==> src/rtl/alu_control_md.sv <==
`default_nettype none
// +----------------------------------------------------------------------------+
// | alu_control_md : EX-stage ALU control decode plus iterative MULTU/DIVU unit |
// | Rev 1.0                                                                     |
// +----------------------------------------------------------------------------+
module alu_control_md #(
    parameter int WIDTH      = 32,
    parameter int DIV_ENABLE = 1
) (
    input  logic             clk,
    input  logic             reset,
    input  logic             valid,
    input  logic [2:0]       ALUOp,
    input  logic [5:0]       ALUFunction,
    input  logic [WIDTH-1:0] operand_a,
    input  logic [WIDTH-1:0] operand_b,
    output logic [3:0]       ALUOperation,
    output logic             stall,
    output logic [WIDTH-1:0] hi,
    output logic [WIDTH-1:0] lo,
    output logic             md_done
);

    localparam int   CW          = $clog2(WIDTH + 1);
    localparam logic DIV_EN      = (DIV_ENABLE != 0);
    localparam logic [5:0] F_MULTU = 6'b011001;
    localparam logic [5:0] F_DIVU  = 6'b011011;

    typedef enum logic [1:0] {
        IDLE = 2'd0,
        MUL  = 2'd1,
        DIV  = 2'd2,
        DONE = 2'd3
    } state_t;

    state_t             state, state_next;
    logic [CW-1:0]      count;
    logic [2*WIDTH-1:0] acc;      // MUL: {partial product, multiplier}; DIV: {remainder, dividend/quotient}
    logic [WIDTH-1:0]   opnd;     // multiplicand or divisor

    logic               is_multu, is_divu, start_mul, start_div, last_iter;
    logic [WIDTH:0]     mul_sum;
    logic [2*WIDTH-1:0] mul_next;
    logic [WIDTH:0]     div_shift, div_diff;
    logic [2*WIDTH-1:0] div_next;

    assign is_multu  = (ALUOp == 3'b111) && (ALUFunction == F_MULTU);
    assign is_divu   = (ALUOp == 3'b111) && (ALUFunction == F_DIVU) && DIV_EN;
    assign start_mul = (state == IDLE) && valid && is_multu;
    assign start_div = (state == IDLE) && valid && is_divu;
    assign last_iter = (count == CW'(1));

    always_comb begin
        ALUOperation = 4'b1001;
        case (ALUOp)
            3'b111: begin
                case (ALUFunction)
                    6'b100100: ALUOperation = 4'b0000;
                    6'b100101: ALUOperation = 4'b0001;
                    6'b100111: ALUOperation = 4'b0010;
                    6'b100000: ALUOperation = 4'b0011;
                    6'b100010: ALUOperation = 4'b0100;
                    6'b101010: ALUOperation = 4'b0101;
                    6'b000000: ALUOperation = 4'b0110;
                    6'b000010: ALUOperation = 4'b0111;
                    6'b001000: ALUOperation = 4'b1000;
                    6'b010000: ALUOperation = 4'b1010;
                    6'b010010: ALUOperation = 4'b1011;
                    F_MULTU:   ALUOperation = 4'b1101;
                    F_DIVU:    ALUOperation = DIV_EN ? 4'b1101 : 4'b1001;
                    default:   ALUOperation = 4'b1001;
                endcase
            end
            3'b100:  ALUOperation = 4'b0011;
            3'b101:  ALUOperation = 4'b0001;
            3'b110:  ALUOperation = 4'b0000;
            3'b011:  ALUOperation = 4'b1100;
            default: ALUOperation = 4'b1001;
        endcase
    end

    // One shift-add step and one restoring-division step, evaluated every cycle.
    always_comb begin
        mul_sum   = {1'b0, acc[2*WIDTH-1:WIDTH]} + ({(WIDTH+1){acc[0]}} & {1'b0, opnd});
        mul_next  = {mul_sum, acc[WIDTH-1:1]};
        div_shift = {acc[2*WIDTH-1:WIDTH], acc[WIDTH-1]};
        div_diff  = div_shift - {1'b0, opnd};
        if (!div_diff[WIDTH])
            div_next = {div_diff[WIDTH-1:0], acc[WIDTH-2:0], 1'b1};
        else
            div_next = {div_shift[WIDTH-1:0], acc[WIDTH-2:0], 1'b0};
    end

    always_comb begin
        state_next = state;
        stall      = 1'b0;
        md_done    = 1'b0;
        case (state)
            IDLE: begin
                if (start_mul) begin
                    stall      = 1'b1;
                    state_next = MUL;
                end else if (start_div) begin
                    stall      = 1'b1;
                    state_next = DIV;
                end
            end
            MUL: begin
                stall = 1'b1;
                if (last_iter) state_next = DONE;
            end
            DIV: begin
                stall = 1'b1;
                if (last_iter) state_next = DONE;
            end
            DONE: begin
                md_done    = 1'b1;
                state_next = IDLE;
            end
            default: state_next = IDLE;
        endcase
    end

    always_ff @(posedge clk) begin
        if (reset) begin
            state <= IDLE;
            count <= '0;
            acc   <= '0;
            opnd  <= '0;
            hi    <= '0;
            lo    <= '0;
        end else begin
            state <= state_next;
            case (state)
                IDLE: begin
                    if (start_mul) begin
                        acc   <= {{WIDTH{1'b0}}, operand_b};
                        opnd  <= operand_a;
                        count <= CW'(WIDTH);
                    end else if (start_div) begin
                        acc   <= {{WIDTH{1'b0}}, operand_a};
                        opnd  <= operand_b;
                        count <= CW'(WIDTH);
                    end
                end
                MUL: begin
                    acc   <= mul_next;
                    count <= count - CW'(1);
                    if (last_iter) {hi, lo} <= mul_next;
                end
                DIV: begin
                    acc   <= div_next;
                    count <= count - CW'(1);
                    if (last_iter) begin
                        hi <= div_next[2*WIDTH-1:WIDTH];
                        lo <= div_next[WIDTH-1:0];
                    end
                end
                default: ;
            endcase
        end
    end

endmodule
`default_nettype wire

==> config.mk <==
export PLATFORM = ihp-sg13g2
export DESIGN_NAME = alu_control_md
export DESIGN_NICKNAME = d
export VERILOG_FILES = /design/src/rtl/alu_control_md.sv
export SDC_FILE = /design/constraint.sdc
export NUM_CORES = 1
export LEC_CHECK = 0
export BUFFER_PORTS_ARGS = -buffer_cell sg13g2_buf_2
export CAP_MARGIN = 15
export CORE_MARGIN = 20
export CORE_UTILIZATION = 40
export CTS_CLUSTER_DIAMETER = 40
export CTS_CLUSTER_SIZE = 7
export DETAILED_ROUTE_END_ITERATION = 10
export PLACE_DENSITY_LB_ADDON = 0.15
export SYNTH_ARGS = -nofsm -noshare
export SYNTH_HDL_FRONTEND = slang
export SYNTH_SLANG_ARGS = --single-unit
==> constraint.sdc <==
create_clock -name clk -period 2.9 [get_ports clk]
set_input_delay 0.58 -clock clk [delete_from_list [all_inputs] [get_ports clk]]
set_output_delay 0.58 -clock clk [all_outputs]
set_load 0.05 [all_outputs]
After elaboration in Yosys (flattened, before gate mapping)
Memories as Yosys holds them, arrays and structs flattened.
Cells that the tools add are included.
- bits in registers: 168
- bits in read-only memories: 256
- input port bits: 76
- word-level logic and storage cells: 66
- memories: 1
- memories (memory ; words ; bits a word ; read ports ; clocked after Yosys merged registers in ; wr ports ; line ; text):
    (no name shown) ; 64 ; 4 ; 1 ; 0 ; 0 ; 57 ; case (ALUFunction)
- $add $sub $neg: 3
- equal/unequal tests: 15
- mux-type cells: 24
- bitwise logic cells: 1
- reductions and logical operators: 16
- operator list (operator ; count):
    32-bit two-way mux ; 6
    64-bit two-way mux ; 3
    64-bit case mux with 3 select lines ; 1
    32-bit case mux with 2 select lines ; 2
    32-bit by 33-bit adder with 33-bit output ; 1
    33-bit by 32-bit bitwise AND with 33-bit output ; 1
    33-bit by 32-bit subtractor with 33-bit output ; 1
    4-bit case mux with 5 select lines ; 1
    3-bit == test, second input constant ; 4
    6-bit by 5-bit == test with 1-bit output, second input constant ; 2
    6-bit two-way mux ; 2
    6-bit case mux with 2 select lines ; 1
    2-bit AND reduction ; 4
    6-bit by 1-bit == test with 1-bit output, second input constant ; 1
    2-bit two-way mux ; 3
    2-bit case mux with 3 select lines ; 1
    2-bit nonzero test ; 3
    6-bit by 1-bit subtractor with 6-bit output, second input constant ; 1
    1-bit logical AND ; 5
    2-bit == test, second input constant ; 2
    2-bit inequality test, second input constant ; 2
    3-bit by 2-bit == test with 1-bit output, second input constant ; 1
    1-bit two-way mux ; 3
    3-bit inequality test, second input constant ; 1
    other kinds (7) ; 7

Longest topological paths before layout
Gate-level depths: netlist (run 1).
- depth in word-level cells: 6
- mapped depth: 23
- mapped depth without buffers: 17

Least setup slack after synthesis (run 1)
No wires, ideal clock.
- path type: reg2reg
- start point: reg opnd[1]
- end point: reg hi[20]
- library setup time: 0.138 ns
- arrival: 2.309 ns
- data required time: 2.762 ns
- path slack: 0.453 ns
- cell stages (with the launch flop): 23
- path buffers: 5
- path through: dfrbpq_1 buf_8 nand2b_2 a221oi_1 o21ai_1 buf_2 a21oi_2 o21ai_1 a22oi_1 buf_4 nor3_1 nor3_1 a21oi_2 o21ai_1 o21ai_1 and3_1 buf_4 or3_1 buf_4 nor3_2 xnor2_1 nand2b_1 a221oi_1
- longest elaborated chain between the ends: 4
- elaborated cells between the ends (all ways): 7
- RTL lines (element ; line ; text):
    from (decl) ; 39 ; logic [WIDTH-1:0] opnd;
    from (signal assigned) ; 138 ; opnd <= operand_a;
    from (signal assigned) ; 142 ; opnd <= operand_b;
    33-bit by 32-bit subtractor with 33-bit output / 33-bit by 32-bit bitwise AND with 33-bit output (equally long branches) ; 87, 84 ;
    64-bit two-way mux / 32-bit by 33-bit adder with 33-bit output (equally long branches) ; 88, 84 ;
    32-bit two-way mux (on tied branches) ; 154, 149 ;
    32-bit case mux with 2 select lines * ; 134 ; case (state)
    to (signal assigned) ; 149 ; if (last_iter) {hi, lo} <= mul_next;
    to (signal assigned) ; 155 ; hi <= div_next[2*WIDTH-1:WIDTH];
    to (decl) ; 19 ; output logic [WIDTH-1:0] hi,
Mark *: on every way between the ends. The rest lies on a longest branch, timed or not. The select of a mux whose other input is x is not followed.
A chain may end at the register's enable or synchronous reset.

Final worst setup path (run 1)
- start point: reg opnd[1]
- end point: reg hi[2]
The elaborated chain is that of the path after synthesis.

==> results.py, run 1 <==
metrics = {
    "status": {
        "run_status": "complete, but fails checks",
        "violations": "max-fanout violations, negative setup slack",
    },
    "synthesis": {
        "ys.flop_type": "dfrbpq_1",
        "ys_warn_count": 1,
        "syn_area_per_cell_sq_um": 13.04,
        "yosysTopAreaCell": "dfrbpq_1",
        "seq_area_frac_synth": 0.3207,
        "ys_top_cells_by_area": "dfrbpq_1, a21oi_1, nand2_1",
        "syn_area_sq_um": 25670,
        "synth_cell_types": 41,
        "ys_ff_latch": 168,
        "synth.most_common_cell": "a21oi_1",
        "synth_top_area_frac": 0.3207,
        "synthCells": 1969,
        "synth_common_cells": "a21oi_1, nand2_1, dfrbpq_1",
    },
    "die": {
        "die-area_sq_um": 86030,
        "core_sq_um": 63110,
        "io_pins": 146,
        "start_util": 0.4067,
        "die_w_microns": 293.3,
        "rows": 66,
        "die_h_microns": 293.3,
        "nWellTaps": 0,
    },
    "layout": {
        "synthToLayoutAreaGrowth_pct": 18.42,
        "diodes": 0,
        "final_cell_count_no_fill": 2460,
        "fin_nets": 2530,
        "drive_gt1_frac": 0.1256,
        "postLayoutCoreUtil": 0.4816,
    },
    "sta": {
        "max_freq_mhz": 342.0,
        "timing.final.setup_violations": 2,
        "max_slew_margin": 0.8640,
        "setup_ws_ns": -0.02419,
        "drv_fanout": 1,
        "tightest_slew_ns": 0.3410,
        "final_hold_viol_count": 0,
        "timing.hold.ws_ns": 0.2902,
        "post-route-period-util": 1.008,
        "layout_min_cycle_time_ns": 2.924,
        "final_max_slew_viol_count": 0,
        "rsz0062_at_grt": "yes",
        "skew_ns": 0.02140,
    },
    "global_routing": {
        "grt_max_degree": 17,
        "grt_pass1_vias": 14850,
        "grt_pass1_wl_mm": 100.0,
        "grt_usage": 0.09938,
        "antenna_found_initial": 0,
        "grt_overflow": 0,
    },
    "place": {
        "io_buffers": 145,
        "finalWeightedCongestion": 0.5316,
        "dp.cells": 2338,
        "dp_hpwl_mm": 53.04,
    },
    "worst_setup_path": {
        "critPathMaxFanout": 4,
        "crit_top_cell": "buf_1",
        "max_stage_delay_ns": 0.21,
        "crit_path_end": "hi[2]$_SDFFE_PP0P_",
        "r2r_end": "hi[2]$_SDFFE_PP0P_",
        "setup.worst_path.end_class": "flip-flop",
        "worstSetupPathType": "flip-flop to flip-flop",
        "start_kind": "flip-flop",
        "cp.required_ns": 3.17,
        "cp.arrival_ns": 3.19,
        "critPathLaunch": "opnd[1]$_SDFFE_PP0P_",
        "rrSetupSlack_ns": -0.02,
        "worstReg2RegStart": "opnd[1]$_SDFFE_PP0P_",
        "crit_slowest_cell": "nor4_2",
        "worst_r2r_path_depth": 31,
    },
    "clocking": {
        "clk_latency_ns": 0.40,
        "clock_path_buffers": 3,
        "clock_sinks": 168,
        "cts_root_buf": "buf_8",
        "tritoncts": "done",
        "numCtsBuffers": 49,
        "clkTransAtPathRegs_ns": 0.03,
        "htreeDepth": 5,
    },
    "route": {
        "drc_errors": 0,
        "postRouteWirelength_mm": 66.69,
        "viasPerCell": 6.141,
        "vias": 15110,
        "drtAntennaViolNets": 0,
        "dr.first_iter.drc_count": 858,
        "first_pass_iters": 5,
        "wl_per_cell_microns": 27.11,
    },
    "flow_run": {
        "maxCapViolations": 0,
    },
    "power_and_ir_drop": {
        "ir_worst_vdd_uv": 7960,
        "power.density_nw_per_um2": 217.7,
        "leakage_nw": 2154,
    },
    "min_path": {
        "hp-class": "flip-flop to flip-flop",
    },
}
-- state kept, by name (all words and copies together) (netlist names) --
name	cells
hi	32
state	2
count	6
opnd	32
acc	64
lo	32
-- stage by stage --
stage | worst slack, ns | power (mW) | setup TNS [ns] | area [sq um]
5_1_grt | -0.1808 | 6.852 | -2.891 | 30390
6_report | -0.02419 | 6.617 | -0.03042 | 30390
3_3_place_gp | -0.002657 | 4.114 | -0.003815 | 28110
4_1_cts | 0.001378 | 6.618 | 0 | 29700
3_5_place_dp | -0.07018 | 4.122 | -0.2361 | 28110
2_1_floorplan | 0.4531 | 3.874 | 0 | 26880
-- layout by cell type, fill, tap and decap left out, types with 51 or more instances in the layout --
cell	instances
buf_1	320
nand2_1	286
a21oi_1	279
tiehi	168
buf_2	166
o21ai_1	162
dfrbpq_1	154
nor2_1	147
inv_1	97
xnor2_1	84
a221oi_1	75
a22oi_1	51
-- cell families after synthesis --
| kind of cell | after synthesis | synth area share |
|---|---|---|
| other | 1 | 0.0002828 |
| DFF | 168 | 0.3207 |
| xor gates and xnor gates | 108 | 0.06108 |
| buffers and inverters | 325 | 0.1096 |
| muxes | 36 | 0.02545 |
| AOI/OAI and AO/OA | 610 | 0.2402 |
| and+or+nand+nor | 721 | 0.2427 |
-- critical path, delay by kind of cell (launching register included) --
family,cells,cell delay (ns)
flip-flops,1,0.19
AO/OA/AOI/OAI,3,0.25
buffers and inverters,23,1.71
XOR/XNOR,2,0.31
AND/OR/NAND/NOR,3,0.33
-- power by group --
part	switching, mW	internal [mW]
clock network	0.845	1.65
logic	0.499	0.279
registers	0.0589	3.28
total	1.40	5.21
-- worst min-delay path by stage --
stage	slack, ns	end	cells past startpoint	start
after CTS	0.30	hi[23]$_SDFFE_PP0P_	2	hi[23]$_SDFFE_PP0P_
after detailed placement	0.29	hi[23]$_SDFFE_PP0P_	2	hi[23]$_SDFFE_PP0P_
after floorplan	0.30	count[4]$_SDFFE_PP0P_	2	count[4]$_SDFFE_PP0P_
after global placement	0.28	hi[21]$_SDFFE_PP0P_	2	hi[21]$_SDFFE_PP0P_
final	0.29	hi[23]$_SDFFE_PP0P_	2	hi[23]$_SDFFE_PP0P_
after global routing	0.31	hi[23]$_SDFFE_PP0P_	2	hi[23]$_SDFFE_PP0P_
-- per-layer routing --
| layer | up-vias | GRT usage | wire length [microns] |
|---|---|---|---|
| Metal5 | - | 0 | 44 |
| Metal4 | 6 | 0.004864 | 3628 |
| Metal3 | 531 | 0.1647 | 30390 |
| Metal2 | 6925 | 0.2353 | 32620 |
| Metal1 | 7644 | - | - |
-- what timing repair did --
action / in CTS / in global routing
hold buffers: 0 / 0
gates resized for setup: 1 / 56
setup buffers: 5 / 62
pin swaps: 4 / 59
setup endpoints to repair: 10 / 63
endpoints found under the hold margin: 0 / 0
-- area by class of cell --
class | count | area [sq um]
flip-flops and latches | 168 | 8256
repair buffers | 501 | 4119
inverters | 91 | 499.0
clock inverters | 8 | 43.55
clock buffers | 49 | 1504
fillers | 3951 | 32710
multi-input cells | 1475 | 14750
tie cells | 168 | 1219
Power figures use the tool's default switching activity.
==> run 2, diff against run 1 <==
Settings changed: CORE_ASPECT_RATIO from default to 2, CTS_BUF_LIST from default to sg13g2_buf_2.
==> results.py, run 2 (same netlist as run 1, synthesis figures left out) <==
metrics = {
    "clocking": {
        "cts_root_buf": "buf_2",
        "clock_path_buffers": 3,
        "clock_sinks": 168,
        "htreeDepth": 5,
        "clkTransAtPathRegs_ns": 0.10,
        "clk_latency_ns": 0.50,
        "numCtsBuffers": 49,
        "tritoncts": "done",
    },
    "global_routing": {
        "grt_overflow": 0,
        "grt_usage": 0.1034,
        "grt_pass1_wl_mm": 103.2,
        "grt_pass1_vias": 14610,
        "grt_max_degree": 17,
        "antenna_found_initial": 1,
    },
    "sta": {
        "max_slew_margin": 0.8015,
        "post-route-period-util": 0.9972,
        "rsz0062_at_grt": "yes",
        "final_max_slew_viol_count": 0,
        "timing.final.setup_violations": 0,
        "final_hold_viol_count": 0,
        "max_freq_mhz": 345.8,
        "drv_fanout": 1,
        "skew_ns": 0.03527,
        "final.setup.tns_ns": 0,
        "tightest_slew_ns": 0.4978,
        "setup_ws_ns": 0.008163,
        "layout_min_cycle_time_ns": 2.892,
    },
    "route": {
        "drc_errors": 0,
        "dr.first_iter.drc_count": 1171,
        "first_pass_iters": 5,
        "wl_per_cell_microns": 27.72,
        "viasPerCell": 6.178,
        "postRouteWirelength_mm": 68.78,
        "vias": 15330,
        "drtAntennaViolNets": 0,
    },
    "worst_setup_path": {
        "path_cells": "buf_8 > nand2b_2 > a221oi_1 > o21ai_1 > a21oi_2 > o21ai_1 > buf_2 > a22oi_1 > buf_2 > nor3_2 > o21ai_1 > buf_1 > buf_1 > nand3_1 > nor2_1 > o21ai_1 > xnor2_1 > nor4_2 > xnor2_1 > nand2_1 > a22oi_1 > nor2_1",
        "worst_r2r_path_depth": 22,
        "cp.arrival_ns": 3.26,
        "max_stage_delay_ns": 0.23,
        "cp_num_buf_inv": 5,
        "critPathMaxFanout": 4,
        "start_kind": "flip-flop",
        "setup.worst_path.end_class": "flip-flop",
        "crit_family": "compound AO/OA/AOI/OAI gates",
        "crit_slowest_cell": "dfrbpq_2",
        "cp.required_ns": 3.27,
        "crit_top_cell": "o21ai_1",
        "worstSetupPathType": "flip-flop to flip-flop",
        "worst-path-stages": 22,
    },
    "layout": {
        "top_register": "acc",
        "drive_gt1_frac": 0.1322,
        "final_cell_mix": "buf_1, a21oi_1, nand2_1",
        "synthToLayoutAreaGrowth_pct": 15.38,
        "final_cell_count_no_fill": 2481,
        "final_common_cell": "buf_1",
        "diodes": 0,
        "largest_reg_flops": 64,
        "fin_nets": 2551,
    },
    "min_path": {
        "min_path_cells": 2,
        "hp-class": "flip-flop to flip-flop",
    },
    "power_and_ir_drop": {
        "leakage_nw": 2174,
        "power.density_nw_per_um2": 170.8,
        "ir_worst_vdd_uv": 8511,
    },
    "die": {
        "die-area_sq_um": 87260,
        "start_util": 0.4045,
        "io_pins": 146,
        "nWellTaps": 0,
        "core_sq_um": 63450,
        "die_w_microns": 219.1,
        "rows": 94,
        "die_h_microns": 398.2,
    },
    "place": {
        "dp_hpwl_mm": 56.43,
        "dp.cells": 2391,
        "pre_cts_ws_ns": -0.1626,
        "io_buffers": 145,
        "finalWeightedCongestion": 0.5587,
    },
    "status": {
        "run_status": "complete, but fails checks",
        "violations": "max-fanout violations",
    },
    "flow_run": {
        "maxCapViolations": 0,
    },
}
## run 2: cell types whose count changed in the layout (fill, tap and decap cells not counted), moves of 3 or more
cell	delta
buf_2	+47
buf_1	+18
buf_8	-31
nor2b_1	-3
nor2b_2	+3
nand2_2	+11
buf_16	-15
nand2_1	-11
## run 2: routing by layer
metal,GRT usage,up-vias,wire length (microns)
Metal2,0.2868,6960,37810
Metal1,-,7699,-
Metal5,0,-,62
Metal3,0.1384,658,26250
Metal4,0.004688,11,4649
## run 2: final cells by class
class,instances,area [sq um]
Clock inverter,8,43.55
Fill cell,4139,33830
Clock buffer,49,444.5
Tie cell,168,1219
Inverter,91,499.0
Timing Repair Buffer,522,4353
Multi-Input combinational cell,1475,14800
Sequential cell,168,8252
## run 2: worst register-to-register path, stage by stage, from the launching register on
cell	delay [ns]
dfrbpq_2	0.23
buf_8	0.08
nand2b_2	0.10
a221oi_1	0.23
o21ai_1	0.15
a21oi_2	0.10
o21ai_1	0.07
buf_2	0.10
a22oi_1	0.10
buf_2	0.13
nor3_2	0.06
o21ai_1	0.16
buf_1	0.11
buf_1	0.07
nand3_1	0.15
nor2_1	0.12
o21ai_1	0.09
xnor2_1	0.14
nor4_2	0.21
xnor2_1	0.17
nand2_1	0.08
a22oi_1	0.09
nor2_1	0.04
## run 2: repair_timing
action | 4_1_cts | 5_1_grt
hold buffers | 0 | 0
pin swaps | 6 | 71
setup endpoints to repair | 61 | 66
gates resized for setup | 11 | 74
setup buffers | 7 | 27
## run 2: per-stage QoR
stage / cell area [sq um] / power, mW / hold WS, ns / utilization
after global placement: 28480 / 4.131 / 0.2782 / 0.4488
after global routing: 29610 / 5.268 / 0.2029 / 0.4668
after detailed placement: 28480 / 4.137 / 0.2827 / 0.4488
after floorplan: 26880 / 3.874 / 0.3007 / -
after CTS: 29090 / 5.058 / 0.2637 / 0.4585
final: 29610 / 5.058 / 0.2921 / 0.4668
## run 2: power breakdown
group,internal [mW],switching (mW)
sequential,3.25,0.0605
clock,0.344,0.611
combinational,0.284,0.508
## run 2: final timing paths
kind	from	to	slack, ns
setup / recovery	opnd[1]$_SDFFE_PP0P_	hi[24]$_SDFFE_PP0P_	0.008
hold / removal	hi[23]$_SDFFE_PP0P_	hi[23]$_SDFFE_PP0P_	0.29
setup reg to reg	opnd[1]$_SDFFE_PP0P_	hi[24]$_SDFFE_PP0P_	0.008
hold reg to reg	hi[23]$_SDFFE_PP0P_	hi[23]$_SDFFE_PP0P_	0.29
==> run 3, diff against run 2 <==
Settings changed: SETUP_SLACK_MARGIN from default to 0.15.
==> results.py, run 3 (same netlist as run 1, synthesis figures left out) <==
metrics = {
    "global_routing": {
        "grt_usage": 0.1053,
        "antenna_found_initial": 1,
        "grt_overflow": 0,
        "grt_pass1_wl_mm": 105.2,
        "grt_max_degree": 17,
        "grt_pass1_vias": 14920,
    },
    "min_path": {
        "min_to": "hi[23]$_SDFFE_PP0P_",
        "hold_path.startpoint": "hi[23]$_SDFFE_PP0P_",
        "min_path_cells": 2,
        "hp-class": "flip-flop to flip-flop",
    },
    "route": {
        "dr.first_iter.drc_count": 1192,
        "viasPerCell": 6.206,
        "drtAntennaViolNets": 0,
        "wl_per_cell_microns": 27.66,
        "postRouteWirelength_mm": 70.45,
        "wl_metal3_mm": 26.64,
        "dr_wl_metal4_mm": 5.212,
        "first_pass_iters": 5,
        "top_layer": "Metal5",
        "wirelength_metal2_mm": 38.51,
        "drc_errors": 0,
        "vias": 15810,
    },
    "die": {
        "die-area_sq_um": 87260,
        "start_util": 0.4045,
        "rows": 94,
        "io_pins": 146,
        "die_h_microns": 398.2,
        "core_sq_um": 63450,
        "die_w_microns": 219.1,
        "nWellTaps": 0,
    },
    "sta": {
        "skew_ns": 0.03453,
        "max_freq_mhz": 309.7,
        "final_hold_viol_count": 0,
        "setup_ws_ns": -0.3284,
        "layout_min_cycle_time_ns": 3.228,
        "timing.final.setup_violations": 61,
        "post-route-period-util": 1.113,
        "max_slew_margin": 0.8015,
        "tightest_slew_ns": 0.4978,
        "rsz0062_at_grt": "yes",
        "drv_fanout": 1,
        "final_max_slew_viol_count": 0,
    },
    "layout": {
        "diodes": 0,
        "synthToLayoutAreaGrowth_pct": 18.14,
        "final_cell_mix": "buf_1, nand2_1, a21oi_1",
        "postLayoutCoreUtil": 0.4779,
        "largest_reg_flops": 64,
        "top_register": "acc",
        "multiInputGateArea_sq_um": 14830,
        "ff_latch_area_sq_um": 8246,
        "n_fill_cell": 4062,
        "drive_gt1_frac": 0.1417,
        "fin_nets": 2617,
        "final_cell_count_no_fill": 2547,
        "final_common_cell": "buf_1",
    },
    "place": {
        "io_buffers": 145,
        "dp_hpwl_mm": 56.43,
        "pre_cts_ws_ns": -0.1626,
        "dp.cells": 2391,
        "finalWeightedCongestion": 0.5587,
    },
    "worst_setup_path": {
        "cp_num_buf_inv": 26,
        "crit_slowest_cell": "dfrbpq_2",
        "rrSetupSlack_ns": -0.33,
        "crit_family": "buffers and inverters",
        "cp.required_ns": 3.26,
        "setup.worst_path.end_class": "flip-flop",
        "worstReg2RegStart": "opnd[1]$_SDFFE_PP0P_",
        "start_kind": "flip-flop",
        "worst_r2r_path_depth": 35,
        "critPathMaxFanout": 3,
        "r2r_end": "acc[38]$_SDFFE_PP0P_",
        "cp.arrival_ns": 3.59,
        "max_stage_delay_ns": 0.23,
        "worstSetupPathType": "flip-flop to flip-flop",
        "crit_top_cell": "buf_1",
    },
    "clocking": {
        "htreeDepth": 5,
        "numCtsBuffers": 49,
        "cts_root_buf": "buf_2",
        "tritoncts": "done",
        "clock_path_buffers": 3,
        "clock_sinks": 168,
        "clkTransAtPathRegs_ns": 0.09,
        "clk_latency_ns": 0.51,
    },
    "power_and_ir_drop": {
        "swShare": 0.2338,
        "power.switching_mw": 1.189,
        "ir_worst_vdd_uv": 8518,
        "clkPwrFrac": 0.189,
        "power.density_nw_per_um2": 167.7,
        "comb_power_share": 0.161,
        "seq_power_share": 0.650,
        "p_int_mw": 3.895,
        "leakage_nw": 2150,
    },
    "status": {
        "violations": "max-fanout violations, negative setup slack",
        "run_status": "complete, but fails checks",
    },
    "flow_run": {
        "maxCapViolations": 0,
    },
}
-- run 3: changes by cell type in the layout (fill, tap and decap cells not counted), moves of 2 or more --
cell      delta
a21oi_1      -3
dfrbpq_1     +3
buf_16       +2
buf_1       +33
buf_2       +28
buf_8        +7
buf_4        -4
a21oi_2      +3
dfrbpq_2     -3
-- run 3: area by class of cell --
| class | instances | share of cell area |
|---|---|---|
| clock buffer | 49 | 0.01466 |
| clock inverter | 8 | 0.001436 |
| inverter | 91 | 0.01646 |
| multi-input combinational | 1475 | 0.4889 |
| sequential | 168 | 0.2720 |
| tie | 168 | 0.04021 |
| timing repair buffer | 588 | 0.1663 |
-- run 3: stage by stage --
stage               total power [mW]  TNS, ns  instance area [sq um]  hold WS [ns]
floorplan                      3.874        0                  26880        0.3007
global placement               4.131  -0.4489                  28480        0.2782
detailed placement             4.137   -2.752                  28480        0.2827
CTS                            5.074        0                  29700        0.2637
global route                   5.296   -22.14                  30320        0.1990
finish                         5.087   -6.619                  30320        0.2930
-- run 3: repair_timing --
| item | CTS | global route |
|---|---|---|
| endpoints found under the setup margin | 66 | 66 |
| pin swaps | 42 | 55 |
| gates resized for setup | 45 | 78 |
| hold buffers | 0 | 0 |
| setup buffers | 69 | 30 |
-- run 3: routing by layer --
metal	global-route usage	vias to the layer above
Metal5	0	-
Metal4	0.007781	13
Metal3	0.1398	724
Metal2	0.2907	7247
Metal1	-	7822
-- run 3: worst reg2reg max path, delay by kind of cell (launching register included) --
kind	cells	stage delay, ns
DFF	1	0.23
AOI/OAI and AO/OA	6	0.61
buffers and inverters	26	1.91
xor gates and xnor gates	1	0.11
and+or+nand+nor	2	0.21
-- run 3: power by group through the flow --
stage               logic [mW]  registers [mW]  clock network [mW]
CTS                      0.787            3.31               0.980
finish                   0.818            3.31               0.960
detailed placement       0.763            3.37                   0
floorplan                0.524            3.35                   0
global route             0.903            3.31                1.08
global placement         0.758            3.37                   0
-- run 3: worst max path at each step --
stage                         startpoint  slack (ns)              endpoint  depth (start not counted)
detailed placement  opnd[0]$_SDFFE_PP0P_       -0.16  acc[38]$_SDFFE_PP0P_                         21
global placement    opnd[0]$_SDFFE_PP0P_       -0.12  acc[38]$_SDFFE_PP0P_                         21
global route        acc[33]$_SDFFE_PP0P_       -0.50  acc[38]$_SDFFE_PP0P_                         34
CTS                 opnd[1]$_SDFFE_PP0P_        0.07   hi[20]$_SDFFE_PP0P_                         21
floorplan           opnd[1]$_SDFFE_PP0P_        0.45   hi[20]$_SDFFE_PP0P_                         22
finish              opnd[1]$_SDFFE_PP0P_       -0.33  acc[38]$_SDFFE_PP0P_                         35
